===== src/rtl/pll_reset_sequencer_pkg.sv =====
// Shared types and default timing for the PLL reset sequencer.
// The state encoding is visible on the debug port, so its values are fixed.
package pll_reset_sequencer_pkg;

  typedef enum logic [2:0] {
    RESET_PLL = 3'd0,
    WAIT_LOCK = 3'd1,
    STABLE    = 3'd2,
    RELEASE   = 3'd3,
    RUN       = 3'd4
  } seq_state_t;

  // Defaults assume the 25 MHz board reference clock.
  localparam int unsigned DEF_CHANNELS    = 3;
  localparam int unsigned DEF_LOCK_STABLE = 1024;
  localparam int unsigned DEF_STAGGER     = 16;
  localparam int unsigned DEF_TIMEOUT     = 250000;
  localparam int unsigned DEF_RST_PULSE   = 32;
  localparam int unsigned DEF_CNT_W       = 8;

  function automatic int unsigned max_of4(input int unsigned a, input int unsigned b,
                                          input int unsigned c, input int unsigned d);
    int unsigned m;
    m = a;
    if (b > m) m = b;
    if (c > m) m = c;
    if (d > m) m = d;
    return m;
  endfunction

endpackage


===== src/rtl/pll_reset_sequencer_lock_sync.sv =====
// Two-flop synchroniser bringing the PLL lock flag into the reference clock domain.
module pll_lock_sync (
  input  logic clock,
  input  logic reset,
  input  logic locked,
  output logic locked_s
);

  logic meta;

  // NOTE: sequential state is written with <= so every flop samples pre-edge values.
  always_ff @(posedge clock or posedge reset) begin
    if (reset) begin
      meta     <= 1'b0;
      locked_s <= 1'b0;
    end else begin
      meta     <= locked;
      locked_s <= meta;
    end
  end

endmodule


===== src/rtl/pll_reset_sequencer.sv =====
// Supervises an EHXPLLL lock output and sequences staggered per-domain resets.
// Define PLL_RESEQ_STATS_EN to build the lock-loss and retry counters.
module pll_reset_sequencer
  import pll_reset_sequencer_pkg::*;
#(
  parameter int unsigned CHANNELS    = DEF_CHANNELS,
  parameter int unsigned LOCK_STABLE = DEF_LOCK_STABLE,
  parameter int unsigned STAGGER     = DEF_STAGGER,
  parameter int unsigned TIMEOUT     = DEF_TIMEOUT,
  parameter int unsigned RST_PULSE   = DEF_RST_PULSE,
  parameter int unsigned CNT_W       = DEF_CNT_W
) (
  input  logic                clock,
  input  logic                reset,
  input  logic                locked,
  input  logic                sw_restart,
  output logic                pll_rst,
  output logic [CHANNELS-1:0] chan_reset,
  output logic                ready,
  output logic [2:0]          state,
  output logic [CNT_W-1:0]    lock_losses,
  output logic [CNT_W-1:0]    retries
);

  localparam int unsigned TIMER_W =
    $clog2(max_of4(TIMEOUT, LOCK_STABLE, RST_PULSE, CHANNELS * STAGGER)) + 1;

  localparam logic [TIMER_W-1:0] RST_LAST     = TIMER_W'(RST_PULSE - 1);
  localparam logic [TIMER_W-1:0] TIMEOUT_LAST = TIMER_W'(TIMEOUT - 1);
  localparam logic [TIMER_W-1:0] STABLE_LAST  = TIMER_W'(LOCK_STABLE - 1);
  localparam logic [TIMER_W-1:0] RELEASE_END  = TIMER_W'(CHANNELS * STAGGER);

  seq_state_t           cur, nxt;
  logic [TIMER_W-1:0]   timer, timer_nxt;
  logic [CHANNELS-1:0]  chan_nxt;
  logic                 locked_s;
  logic                 loss_evt, retry_evt;

  pll_lock_sync u_sync (
    .clock    (clock),
    .reset    (reset),
    .locked   (locked),
    .locked_s (locked_s)
  );

  // NOTE: every signal gets a default before the case so no latch can be inferred.
  always_comb begin
    nxt       = cur;
    timer_nxt = timer + 1'b1;
    loss_evt  = 1'b0;
    retry_evt = 1'b0;
    unique case (cur)
      RESET_PLL: if (timer == RST_LAST) begin
        nxt       = WAIT_LOCK;
        timer_nxt = '0;
      end
      WAIT_LOCK: if (locked_s) begin
        nxt       = STABLE;
        timer_nxt = '0;
      end else if (timer == TIMEOUT_LAST) begin
        nxt       = RESET_PLL;
        timer_nxt = '0;
        retry_evt = 1'b1;
      end
      STABLE: if (!locked_s) begin
        nxt       = WAIT_LOCK;
        timer_nxt = '0;
      end else if (timer == STABLE_LAST) begin
        nxt       = RELEASE;
        timer_nxt = '0;
      end
      RELEASE: if (!locked_s) begin
        nxt       = WAIT_LOCK;
        timer_nxt = '0;
        loss_evt  = 1'b1;
      end else if (timer == RELEASE_END) begin
        nxt       = RUN;
        timer_nxt = '0;
      end
      RUN: begin
        timer_nxt = '0;
        if (!locked_s) begin
          nxt      = WAIT_LOCK;
          loss_evt = 1'b1;
        end
      end
      default: begin
        nxt       = RESET_PLL;
        timer_nxt = '0;
      end
    endcase

    // A software restart overrides whatever the lock monitor decided this cycle.
    if (sw_restart && cur != RESET_PLL) begin
      nxt       = RESET_PLL;
      timer_nxt = '0;
      loss_evt  = 1'b0;
      retry_evt = 1'b0;
    end
  end

  // Release only ever clears bits of the current mask, so ordering cannot invert.
  always_comb begin
    chan_nxt = '1;
    unique case (nxt)
      RELEASE: begin
        chan_nxt = (cur == RELEASE) ? chan_reset : '1;
        for (int k = 0; k < int'(CHANNELS); k++) begin
          if (cur == RELEASE && int'(timer) == (k + 1) * int'(STAGGER) - 1)
            chan_nxt[k] = 1'b0;
        end
      end
      RUN:     chan_nxt = '0;
      default: chan_nxt = '1;
    endcase
  end

  always_ff @(posedge clock or posedge reset) begin
    if (reset) begin
      cur        <= RESET_PLL;
      timer      <= '0;
      pll_rst    <= 1'b1;
      chan_reset <= '1;
      ready      <= 1'b0;
    end else begin
      cur        <= nxt;
      timer      <= timer_nxt;
      pll_rst    <= (nxt == RESET_PLL);
      chan_reset <= chan_nxt;
      ready      <= (nxt == RUN);
    end
  end

  assign state = cur;

`ifdef PLL_RESEQ_STATS_EN
  always_ff @(posedge clock or posedge reset) begin
    if (reset) begin
      lock_losses <= '0;
      retries     <= '0;
    end else begin
      if (loss_evt && !(&lock_losses)) lock_losses <= lock_losses + 1'b1;
      if (retry_evt && !(&retries))    retries     <= retries + 1'b1;
    end
  end
`else
  logic stats_unused;
  assign stats_unused = loss_evt | retry_evt;
  assign lock_losses  = '0;
  assign retries      = '0;
`endif

endmodule


===== config.mk =====
export PLATFORM = ihp-sg13g2
export DESIGN_NAME = pll_reset_sequencer
export DESIGN_NICKNAME = d
export VERILOG_FILES = /design/src/rtl/pll_reset_sequencer_pkg.sv /design/src/rtl/pll_reset_sequencer_lock_sync.sv /design/src/rtl/pll_reset_sequencer.sv
export SDC_FILE = /design/constraint.sdc
export NUM_CORES = 1
export LEC_CHECK = 0
export BUFFER_PORTS_ARGS = -buffer_cell sg13g2_buf_1
export CAP_MARGIN = 40
export CORE_MARGIN = 30
export CORE_UTILIZATION = 35
export DETAILED_ROUTE_END_ITERATION = 10
export GPL_TIMING_DRIVEN = 0
export MAX_ROUTING_LAYER = Metal4
export PLACE_DENSITY_LB_ADDON = 0.15
export SLEW_MARGIN = 5
export SYNTH_ARGS = -nofsm -noshare
export SYNTH_HDL_FRONTEND = slang
export SYNTH_SLANG_ARGS = --single-unit

===== constraint.sdc =====
create_clock -name clock -period 2.3 [get_ports clock]
set_input_delay 0.115 -clock clock [delete_from_list [all_inputs] [get_ports clock]]
set_output_delay 0.115 -clock clock [all_outputs]
set_load 0.005 [all_outputs]

* Word-level counts from Yosys, hierarchy flattened
Index checks and enable logic that the tools add are counted.
** Storage, ports and cells
- Register bits :: 29
- Output and inout bits :: 24
- Word-level logic and storage cells :: 57
** Cells by class
- Add/subtract/negate cells :: 1
- Eq/ne operators :: 16
- Multiplexer cells :: 24
- Reduce and logical (&&, ||, !) cells :: 7
** Operators by type and width (count)
- $mux W19 :: 8
- $pmux W19 S4 :: 1
- $eq A19 B5 Y1 const B :: 2
- $eq A19 B6 Y1 const B :: 2
- $mux W3 :: 10
- $add A19 B1 Y19 const B :: 1
- $eq A19 B10 Y1 const B :: 1
- $eq A19 B18 Y1 const B :: 1
- $eq A19 B7 Y1 const B :: 1
- $pmux W3 S5 :: 1
- $eq A3 B2 Y1 const B :: 3
- $ne A3 B3 Y1 const B :: 3
- $eq A3 B3 Y1 const B :: 2
- $logic_not A3 Y1 :: 2
- $pmux W3 S2 :: 1
- $logic_and A1 B1 Y1 :: 4
- $eq A3 B1 Y1 const B :: 1
- $mux W1 :: 3
- $reduce_bool A3 Y1 :: 1

* Depth between registers and ports, before layout
Gate-level depths: netlist (run 1).
- Depth in word-level cells :: 7
- Mapped depth :: 7
- Gate-level depth less buffers :: 6

* By module
A second synthesis (run 1) with hierarchy kept.
** Unflattened totals
- Cell total of the unflattened synthesis :: 194
- Area, all modules :: 2913.9 sq um
** Modules (own cells, without submodules)
- pll_reset_sequencer :: times used 1, cells an instance 191, area an instance 2808.7 sq um, sequential area each 1273.7 sq um
- pll_lock_sync :: times used 1, cells an instance 3, area an instance 105.2 sq um, sequential area each 98.0 sq um

* Worst setup path after synthesis (run 1)
No wires, ideal clock.
- Kind :: reg-to-reg
- Start point :: reg timer[6]
- End point :: reg pll_rst
- Library setup time :: 0.122 ns
- Data arrival time :: 1.107 ns
- Slack :: 1.071 ns
- Stages on the path, launching flop included :: 7
- Buffers on the path :: 0
- Period minus slack after synthesis :: 1.229 ns
- Cells stage by stage :: dfrbpq_1 nor4_2 nand4_1 or2_1 a221oi_1 a21o_1 o21ai_1
** On the way
- Word-level cells in the longest chain between the ends :: 6
- Elaborated cells between the ends (all ways) :: 14
- Classes of those cells :: 4 x eq/ne; 9 x mux; 1 x reduce/logical
** Ends and longest elaborated chain
- start, declared :: RTL line pll_reset_sequencer.sv:34 : logic [TIMER_W-1:0] timer, timer_nxt;
- start signal, assigned :: RTL line pll_reset_sequencer.sv:127 : timer <= timer_nxt;
- $eq A19 B6 Y1 (tied with other cells) :: RTL line pll_reset_sequencer.sv:76 : end else if (timer == RELEASE_END) begin
- $mux W3, on equally long branches :: RTL line pll_reset_sequencer.sv:76, pll_reset_sequencer.sv:60, pll_reset_sequencer.sv:68
- $mux W3, on equally long branches :: RTL line pll_reset_sequencer.sv:72, pll_reset_sequencer.sv:57, pll_reset_sequencer.sv:65
- $pmux W3 S5 * :: RTL line pll_reset_sequencer.sv:52 : unique case (cur)
- $mux W3 * :: RTL line pll_reset_sequencer.sv:94 : if (sw_restart && cur != RESET_PLL) begin
- $logic_not A3 Y1 * :: RTL line pll_reset_sequencer.sv:128 : pll_rst <= (nxt == RESET_PLL);
- end signal, assigned :: RTL line pll_reset_sequencer.sv:128
- end, declared :: RTL line pll_reset_sequencer.sv:17 : output logic pll_rst,
Mark *: on every way between the ends. The rest lies on a longest branch, timed or not.
A chain may end at the register's enable or synchronous reset.

* Worst setup path after layout (run 1)
- Start point :: reg timer[10]
- End point :: reg pll_rst
The elaborated chain is that of the path after synthesis.

==> summary.txt, run 1 <==
Clock tree
  • # clock sinks: 28
  • Clk Latency, worst-skew pair: approximately 200 ps
  • Clock buffer depth: 2
  • Clk slew on worst S/H paths: 50 ps
  • Post-CTS setup buffer count: 0
  • Num CTS Buffers: 5
  • Root buf cell: buf_4
  • H-tree Lvls: 2
  • CTS tree: built

STA
  • Fmax achieved: around 700 MHz
  • Minimum clock period after layout: between 1000 and 1500 ps
  • Setup TNS Final: 0 ps
  • Normalized max-slew margin: approximately 86%
  • Hold violation count in the final report: 0
  • RSZ-0062 raised after global routing: false
  • Max-fanout violation count: 0
  • Max Slew Vio Count: 0
  • Ratio of final minimum period to clock period: 63.3%
  • Least-Margin Pin Slew: ~340 ps
  • Worst Skew: ~1.7 ps
  • Final count of negative-setup-slack endpoints: 0

Hold path
  • Worst Hold Launch: sw_restart
  • Number of cells on the worst hold path: 2
  • Worst Hold Class: input pin to register

Drt
  • DRC violations left: 0
  • Via count: around 1300
  • Routed Wire Length: 5270 µm
  • TritonRoute pass-1 iters: 4
  • DRT antenna net count: 0
  • Starting DRT DRC Count: between 60 and 70
  • Wirelength per Cell: 23.0 µm
  • Vias/cell: approximately 5.7

Die
  • Tapcells: 0
  • Die area: ~0.023 mm²
  • DIE HEIGHT: 151 µm
  • Die Wd: approximately 150 µm
  • FP Rows: 24
  • Core area: 0.00823 mm²
  • I/O pin cnt: 28
  • Starting Density: a little over a third

GRT
  • Vias in the first global route: between 1000 and 1500
  • Overall routing resource usage: between 4 and 5%
  • GRT overflow: 0
  • Largest net degree at the start of global routing: 9
  • First-pass GRT wire length: approximately 8300 µm
  • Antenna violations before repair: 0

Power and ir drop
  • Maximum vdd ir drop: 1.84 mV
  • Power consumption: between 1 and 1.5 mW
  • Power density cells: ~360 mW/mm²
  • Leak: roughly 320 nW

Finish
  • Final nets: approximately 240
  • Commonest cells after routing, fill and taps aside: 37 x buf_1, 28 x dfrbpq_1, 25 x nor2_1
  • Commonest non-fill, non-tap cell in the layout: buf_1
  • Ant. Diodes: 0
  • Post-layout util: around two fifths
  • Share of layout cells above drive strength 1: slightly above 6%
  • Syn-to-layout area delta: 11.2%

Setup path
  • Crit-path max FO: 7
  • CP Launch Type: register
  • Reg2reg path depth: 5
  • CP startpoint: timer[10]$_DFF_PP0_
  • Req. time, crit path: between 2000 and 2500 ps
  • Worst setup EP type: register
  • CP Data Arrival Time: between 1500 and 2000 ps
  • FF-to-FF Start: timer[10]$_DFF_PP0_
  • Critical path class: register to register

Yosys
  • Top_reg_cell synth: dfrbpq_1
  • Yosys top cell area share: between 40% and 50%
  • Cell area after synthesis: 0.00292 mm²
  • Mean post-synth cell area: about 15 µm²
  • Sequential area share after synthesis: a little under half
  • Synthesized flop and latch total: 28
  • Total number of yosys warnings: 1
  • Cell accounting for the most synthesized area: dfrbpq_1
  • Syn Inst Count: between 150 and 200
  • Largest cells by area after synthesis: dfrbpq_1 47%, nor2_1 6.2%, buf_1 4.7%
  • Number of distinct library cells after synthesis: 30

Placed design
  • DP HPWL: 4180 µm
  • PortBufs: 11
  • Final GP Congestion: about 0.6

Status
  • Status: finished clean

Job
  • Max cap viols: 0
[path summary, 6_finish.rpt]
path / endpoint / slack [ps]
worst max register to register: pll_rst$_DFF_PP1_ / 840
max in group asynchronous: chan_reset[2]$_DFFE_PP1P_ / 1610
min in group asynchronous: timer[14]$_DFF_PP0_ / 330
worst min-delay path: state[0]$_DFF_PP0_ / 170
worst min register to register: u_sync.locked_s$_DFF_PP0_ / 200
worst max-delay path: pll_rst$_DFF_PP1_ / 840
[worst max-delay path: stages, from the launching register on]
cell and delay, ps:
dfrbpq_1 240, nor4_2 170, nand4_1 340, nor3_1 360, a21oi_1 140, o21ai_1 90
[where the power goes]
group	switching (mW)	internal [mW]
Clock	0.100	0.0805
Sequential	0.0736	0.769
Combinational	0.0643	0.0728
Total	0.238	0.922
[kinds of logic after synthesis]
| family | count (synthesis) | share of synthesized area, % |
|---|---|---|
| AOI/OAI and AO/OA | 29 | 9.82 |
| and+or+nand+nor | 84 | 27.1 |
| other | 1 | 0.249 |
| xor gates and xnor gates | 16 | 7.96 |
| DFF | 28 | 47.0 |
| buffers and inverters | 32 | 7.89 |
[stage by stage]
stage	instances	instance area, µm²	hold WS (ps)	setup WS [ps]
final	229	3250	169	843
after floorplan	205	3030	147	1070
after global placement	216	3110	185	848
after CTS	229	3250	152	835
after global routing	229	3250	173	673
after detailed placement	223	3160	186	851
[registers in the layout (all words and copies together) (netlist names)]
| signal | count |
|---|---|
| u_sync.meta | 1 |
| state | 3 |
| timer | 19 |
| u_sync.locked_s | 1 |
| pll_rst | 1 |
| chan_reset | 3 |
[cell type report]
type	count	area, µm²
fill	531	4980
sequential	28	1370
multi-input combinational	129	1310
buffer	21	171
timing repair buffer	19	147
tie	16	116
clock buffer	5	72.6
inverter	11	59.9
[Yosys cell counts, drive strengths merged, types with 7 or more instances]
| master | count |
|---|---|
| dfrbpq | 28 |
| xor2 | 9 |
| nand4 | 7 |
| nor2 | 25 |
| a21oi | 11 |
| nor3 | 9 |
| o21ai | 11 |
| xnor2 | 7 |
| buf | 21 |
| nand2 | 11 |
| inv | 11 |
[repair_timing]
item                      4_1_cts  5_1_grt
hold endpoints to repair        1        0
gates resized for setup         0        0
hold buffers                    1        0
[layer usage]
metal	wire [µm]	share of wire, %	vias up	track usage, %
Metal5	0	0	-	-
Metal4	101	1.9	0	0.0194
Metal1	-	-	713	-
Metal2	2730	52	574	7.67
Metal3	2440	46	12	5.27
No activity file was read; power rests on OpenSTA's default activity.
==> inputs of run 2 (changes only) <==
--- a/config.mk
+++ b/config.mk
@@ -5,6 +5,7 @@
 export SDC_FILE = /design/constraint.sdc
 export NUM_CORES = 1
 export LEC_CHECK = 0
+export ABC_AREA = 1
 export BUFFER_PORTS_ARGS = -buffer_cell sg13g2_buf_1
 export CAP_MARGIN = 40
 export CORE_MARGIN = 30
==> constraint.sdc (replaced) <==
create_clock -name clock -period 1.45 [get_ports clock]
set_input_delay 0.0725 -clock clock [delete_from_list [all_inputs] [get_ports clock]]
set_output_delay 0.0725 -clock clock [all_outputs]
set_load 0.005 [all_outputs]
==> summary.txt, run 2 <==
Clock tree
  • Root buf cell: buf_4 (unchanged)
  • Clock buffer depth: 2 (unchanged)
  • # clock sinks: 28 (unchanged)
  • CTS tree: built (unchanged)
  • Num CTS Buffers: 5 (unchanged)
  • Clk Latency, worst-skew pair: 200 ps (about the same)
  • Clk slew on worst S/H paths: 50 ps (about the same)
  • H-tree Lvls: 2 (unchanged)

STA
  • Max Slew Vio Count: 0 (unchanged)
  • Final count of negative-setup-slack endpoints: 0 (unchanged)
  • Worst Setup Slack, final: 102 ps (was 843 ps)
  • Worst Skew: 5.90 ps (was 1.72 ps)
  • Fmax achieved: 742 MHz (was 687 MHz)
  • Hold violation count in the final report: 0 (unchanged)
  • Max-fanout violation count: 0 (unchanged)
  • Minimum clock period after layout: 1350 ps (was 1460 ps)
  • RSZ-0062 raised after global routing: true (was false)
  • Least-Margin Pin Slew: 266 ps (was 344 ps)
  • Normalized max-slew margin: 89.4% (was 86.3%)
  • Ratio of final minimum period to clock period: 93.0% (was 63.3%)

Drt
  • Metal2 WL: 2990 µm (was 2730 µm)
  • DRC violations left: 0 (unchanged)
  • Via count: 1406 (was 1299)
  • Wirelength per Cell: 20.0 µm (was 23.0 µm)
  • Starting DRT DRC Count: 61 (was 68)
  • Vias/cell: 5.13 (was 5.67)
  • TritonRoute pass-1 iters: 4 (unchanged)
  • DRT antenna net count: 0 (unchanged)
  • Routed Wire Length: 5480 µm (was 5270 µm)
  • WL Metal4: 10 µm (was 101 µm)
  • Routed Metal3 length: 2480 µm (was 2440 µm)

Setup path
  • CP Data Arrival Time: 1420 ps (was 1530 ps)
  • Max stage delay on crit path: 200 ps (was 360 ps)
  • FF-to-FF Start: timer[2]$_DFF_PP0_ (was timer[10]$_DFF_PP0_)
  • Critical Path Slowest Stage Cell: dfrbpq_2 (was nor3_1)
  • Crit-path max FO: 5 (was 7)
  • CP delay by family, top: simple AND/OR/NAND/NOR gates (unchanged)
  • Critical path class: register to register (unchanged)
  • Req. time, crit path: 1520 ps (was 2370 ps)
  • R2R Path End: timer[14]$_DFF_PP0_ (was pll_rst$_DFF_PP1_)
  • Worst R2R Setup Slack: 100 ps (was 840 ps)
  • CP cell instances: nand3_1 > nor2b_2 > nand3_1 > nor2b_2 > nand2_2 > nor4_2 > buf_2 > nor2_2 > nor3_2 (was nor4_2 > nand4_1 > nor3_1 > a21oi_1 > o21ai_1)
  • CP Buf/Inv Count: 1 (was 0)
  • CP Launch Type: register (unchanged)
  • Worst setup EP type: register (unchanged)
  • Reg2reg path depth: 9 (was 5)

Power and ir drop
  • Power consumption: 2.10 mW (was 1.16 mW)
  • Leak: 310 nW (was 320 nW)
  • Comb power frac: 25.7% (was 11.8%)
  • Cell internal pwr: 1.53 mW (was 922 µW)
  • Sw power: 565 µW (was 238 µW)
  • Reg power frac: 60.7% (was 72.6%)
  • Power density cells: 614 mW/mm² (was 357 mW/mm²)
  • Clk pwr share: 13.7% (was 15.6%)
  • Maximum vdd ir drop: 4.10 mV (was 1.84 mV)
  • Sw Share: 26.9% (was 20.5%)

Yosys
  • Number of distinct library cells after synthesis: 23 (was 30)
  • Syn Inst Count: 229 (was 190)
  • Top_reg_cell synth: dfrbpq_1 (unchanged)
  • Yosys top cell area share: 46.0% (was 47.0%)
  • Synthesized flop and latch total: 28 (unchanged)
  • Sequential area share after synthesis: 46.0% (was 47.0%)
  • Total number of yosys warnings: 1 (unchanged)
  • Largest cells by area after synthesis: dfrbpq_1 46%, nor2_1 10%, nand2_1 8.5% (was dfrbpq_1 47%, nor2_1 6.2%, buf_1 4.7%)
  • Synth cell count leaders: 41 x nor2_1, 35 x nand2_1, 34 x inv_1 (was 28 x dfrbpq_1, 25 x nor2_1, 19 x buf_1)
  • Most frequent cell after synthesis: nor2_1 (was dfrbpq_1)
  • Cell area after synthesis: 0.00298 mm² (was 0.00292 mm²)
  • Mean post-synth cell area: 13.0 µm² (was 15.4 µm²)
  • Cell accounting for the most synthesized area: dfrbpq_1 (unchanged)

GRT
  • Overall routing resource usage: 4.54% (was 4.41%)
  • First-pass GRT wire length: 8630 µm (was 8330 µm)
  • Largest net degree at the start of global routing: 9 (unchanged)
  • Vias in the first global route: 1424 (was 1344)
  • Antenna violations before repair: 0 (unchanged)
  • GRT overflow: 0 (unchanged)

Finish
  • Ant. Diodes: 0 (unchanged)
  • Share of layout cells above drive strength 1: 11.7% (was 6.11%)
  • Fin cells: 274 (was 229)
  • Largest register FFs: 19 (unchanged)
  • Syn-to-layout area delta: 14.5% (was 11.2%)
  • Commonest cells after routing, fill and taps aside: 40 x nor2_1, 40 x buf_1, 32 x inv_1, 32 x nand2_1, 25 x dfrbpq_1 (was 37 x buf_1, 28 x dfrbpq_1, 25 x nor2_1)
  • Largest Register: timer (unchanged)
  • Final nets: 280 (was 235)

Placed design
  • PortBufs: 11 (unchanged)
  • Pre-CTS WS: 12.6 ps (was 851 ps)
  • Inst Count DP: 260 (was 223)
  • Final GP Congestion: 0.610 (about the same)
  • DP HPWL: 4540 µm (was 4180 µm)

Hold path
  • Worst Hold Class: input pin to register (unchanged)
  • Number of cells on the worst hold path: 4 (was 2)
  • Worst Hold Launch: sw_restart (unchanged)
  • Hold EP: state[1]$_DFF_PP0_ (was state[0]$_DFF_PP0_)

Die
  • DIE HEIGHT: 152 µm (was 151 µm)
  • Die area: 0.0232 mm² (was 0.0229 mm²)
  • Die Wd: 152 µm (was 151 µm)
  • Tapcells: 0 (unchanged)
  • Starting Density: 35.8% (was 35.5%)
  • Core area: 0.00832 mm² (was 0.00823 mm²)
  • I/O pin cnt: 28 (unchanged)
  • FP Rows: 24 (unchanged)

Job
  • Max cap viols: 0 (unchanged)

Status
  • Status: finished clean (unchanged)
==> run 2: cell type report <==
class | instances | area, µm²
Multi-Input combinational cell | 149 | 1340
Tie cell | 16 | 116
Fill cell | 557 | 4900
Inverter | 34 | 189
Clock buffer | 5 | 72.6
Buffer | 17 | 123
Timing Repair Buffer | 25 | 192
Sequential cell | 28 | 1380
==> run 2: per-layer routing <==
layer	part of all wire [%]	GRT usage (%)	vias up
Metal1	-	-	805
Metal2	54	7.84	597
Metal3	45	5.51	4
Metal4	0.18	0	0
Metal5	0	-	-
==> run 2: worst min-delay path, delay by kind of cell <==
family	cells	cell delay, ps
AND/OR/NAND/NOR	1	40
AO/OA/AOI/OAI	2	150
buffers and inverters	1	60
==> run 2: what timing repair did <==
action,in CTS,in global routing
hold buffers,1,0
gates resized for setup,2,14
endpoints found under the setup margin,2,14
setup buffers,0,8
endpoints found under the hold margin,1,0
pin swaps,0,7
==> run 2: cells by family (layout without fill, tap and decap cells) <==
| kind of cell | Yosys count | count (layout) | synth area share (%) |
|---|---|---|---|
| buffers and inverters | 51 | 81 | 10.3 |
| XOR/XNOR | 1 | 1 | 0.487 |
| flip-flops | 28 | 28 | 46.0 |
| AO/OA/AOI/OAI | 14 | 14 | 4.63 |
| AND/OR/NAND/NOR | 134 | 134 | 38.3 |
| other | 1 | 16 | 0.243 |
==> run 2: stage by stage <==
step / cell area (µm²) / hold slack (ps) / util, % / setup TNS, ps
global route: 3410 / 182 / 41.1 / -29.8
CTS: 3300 / 162 / 39.7 / 0
floorplan: 3090 / 105 / - / 0
finish: 3410 / 176 / 41.1 / 0
global placement: 3170 / 157 / 38.1 / -24.0
detailed placement: 3210 / 157 / 38.5 / 0
==> run 2: power groups by stage <==
stage	registers (mW)	logic, mW	clock network (mW)
after floorplan	1.26	0.367	0
after global placement	1.28	0.495	0
after detailed placement	1.28	0.514	0
after CTS	1.27	0.523	0.300
after global routing	1.28	0.617	0.323
final	1.27	0.539	0.286
==> run 2: worst max path at each step <==
stage                                  start                   endpoint  slack [ps]  cells after the start
after floorplan           timer[2]$_DFF_PP0_        timer[18]$_DFF_PP0_         250                      9
after global placement    state[0]$_DFF_PP0_  chan_reset[0]$_DFFE_PP1P_          -9                     10
after detailed placement  state[0]$_DFF_PP0_  chan_reset[2]$_DFFE_PP1P_          10                     10
after CTS                 timer[2]$_DFF_PP0_        timer[18]$_DFF_PP0_          20                      9
after global routing      timer[2]$_DFF_PP0_        timer[15]$_DFF_PP0_         -10                     10
final                     timer[2]$_DFF_PP0_        timer[14]$_DFF_PP0_         100                      9
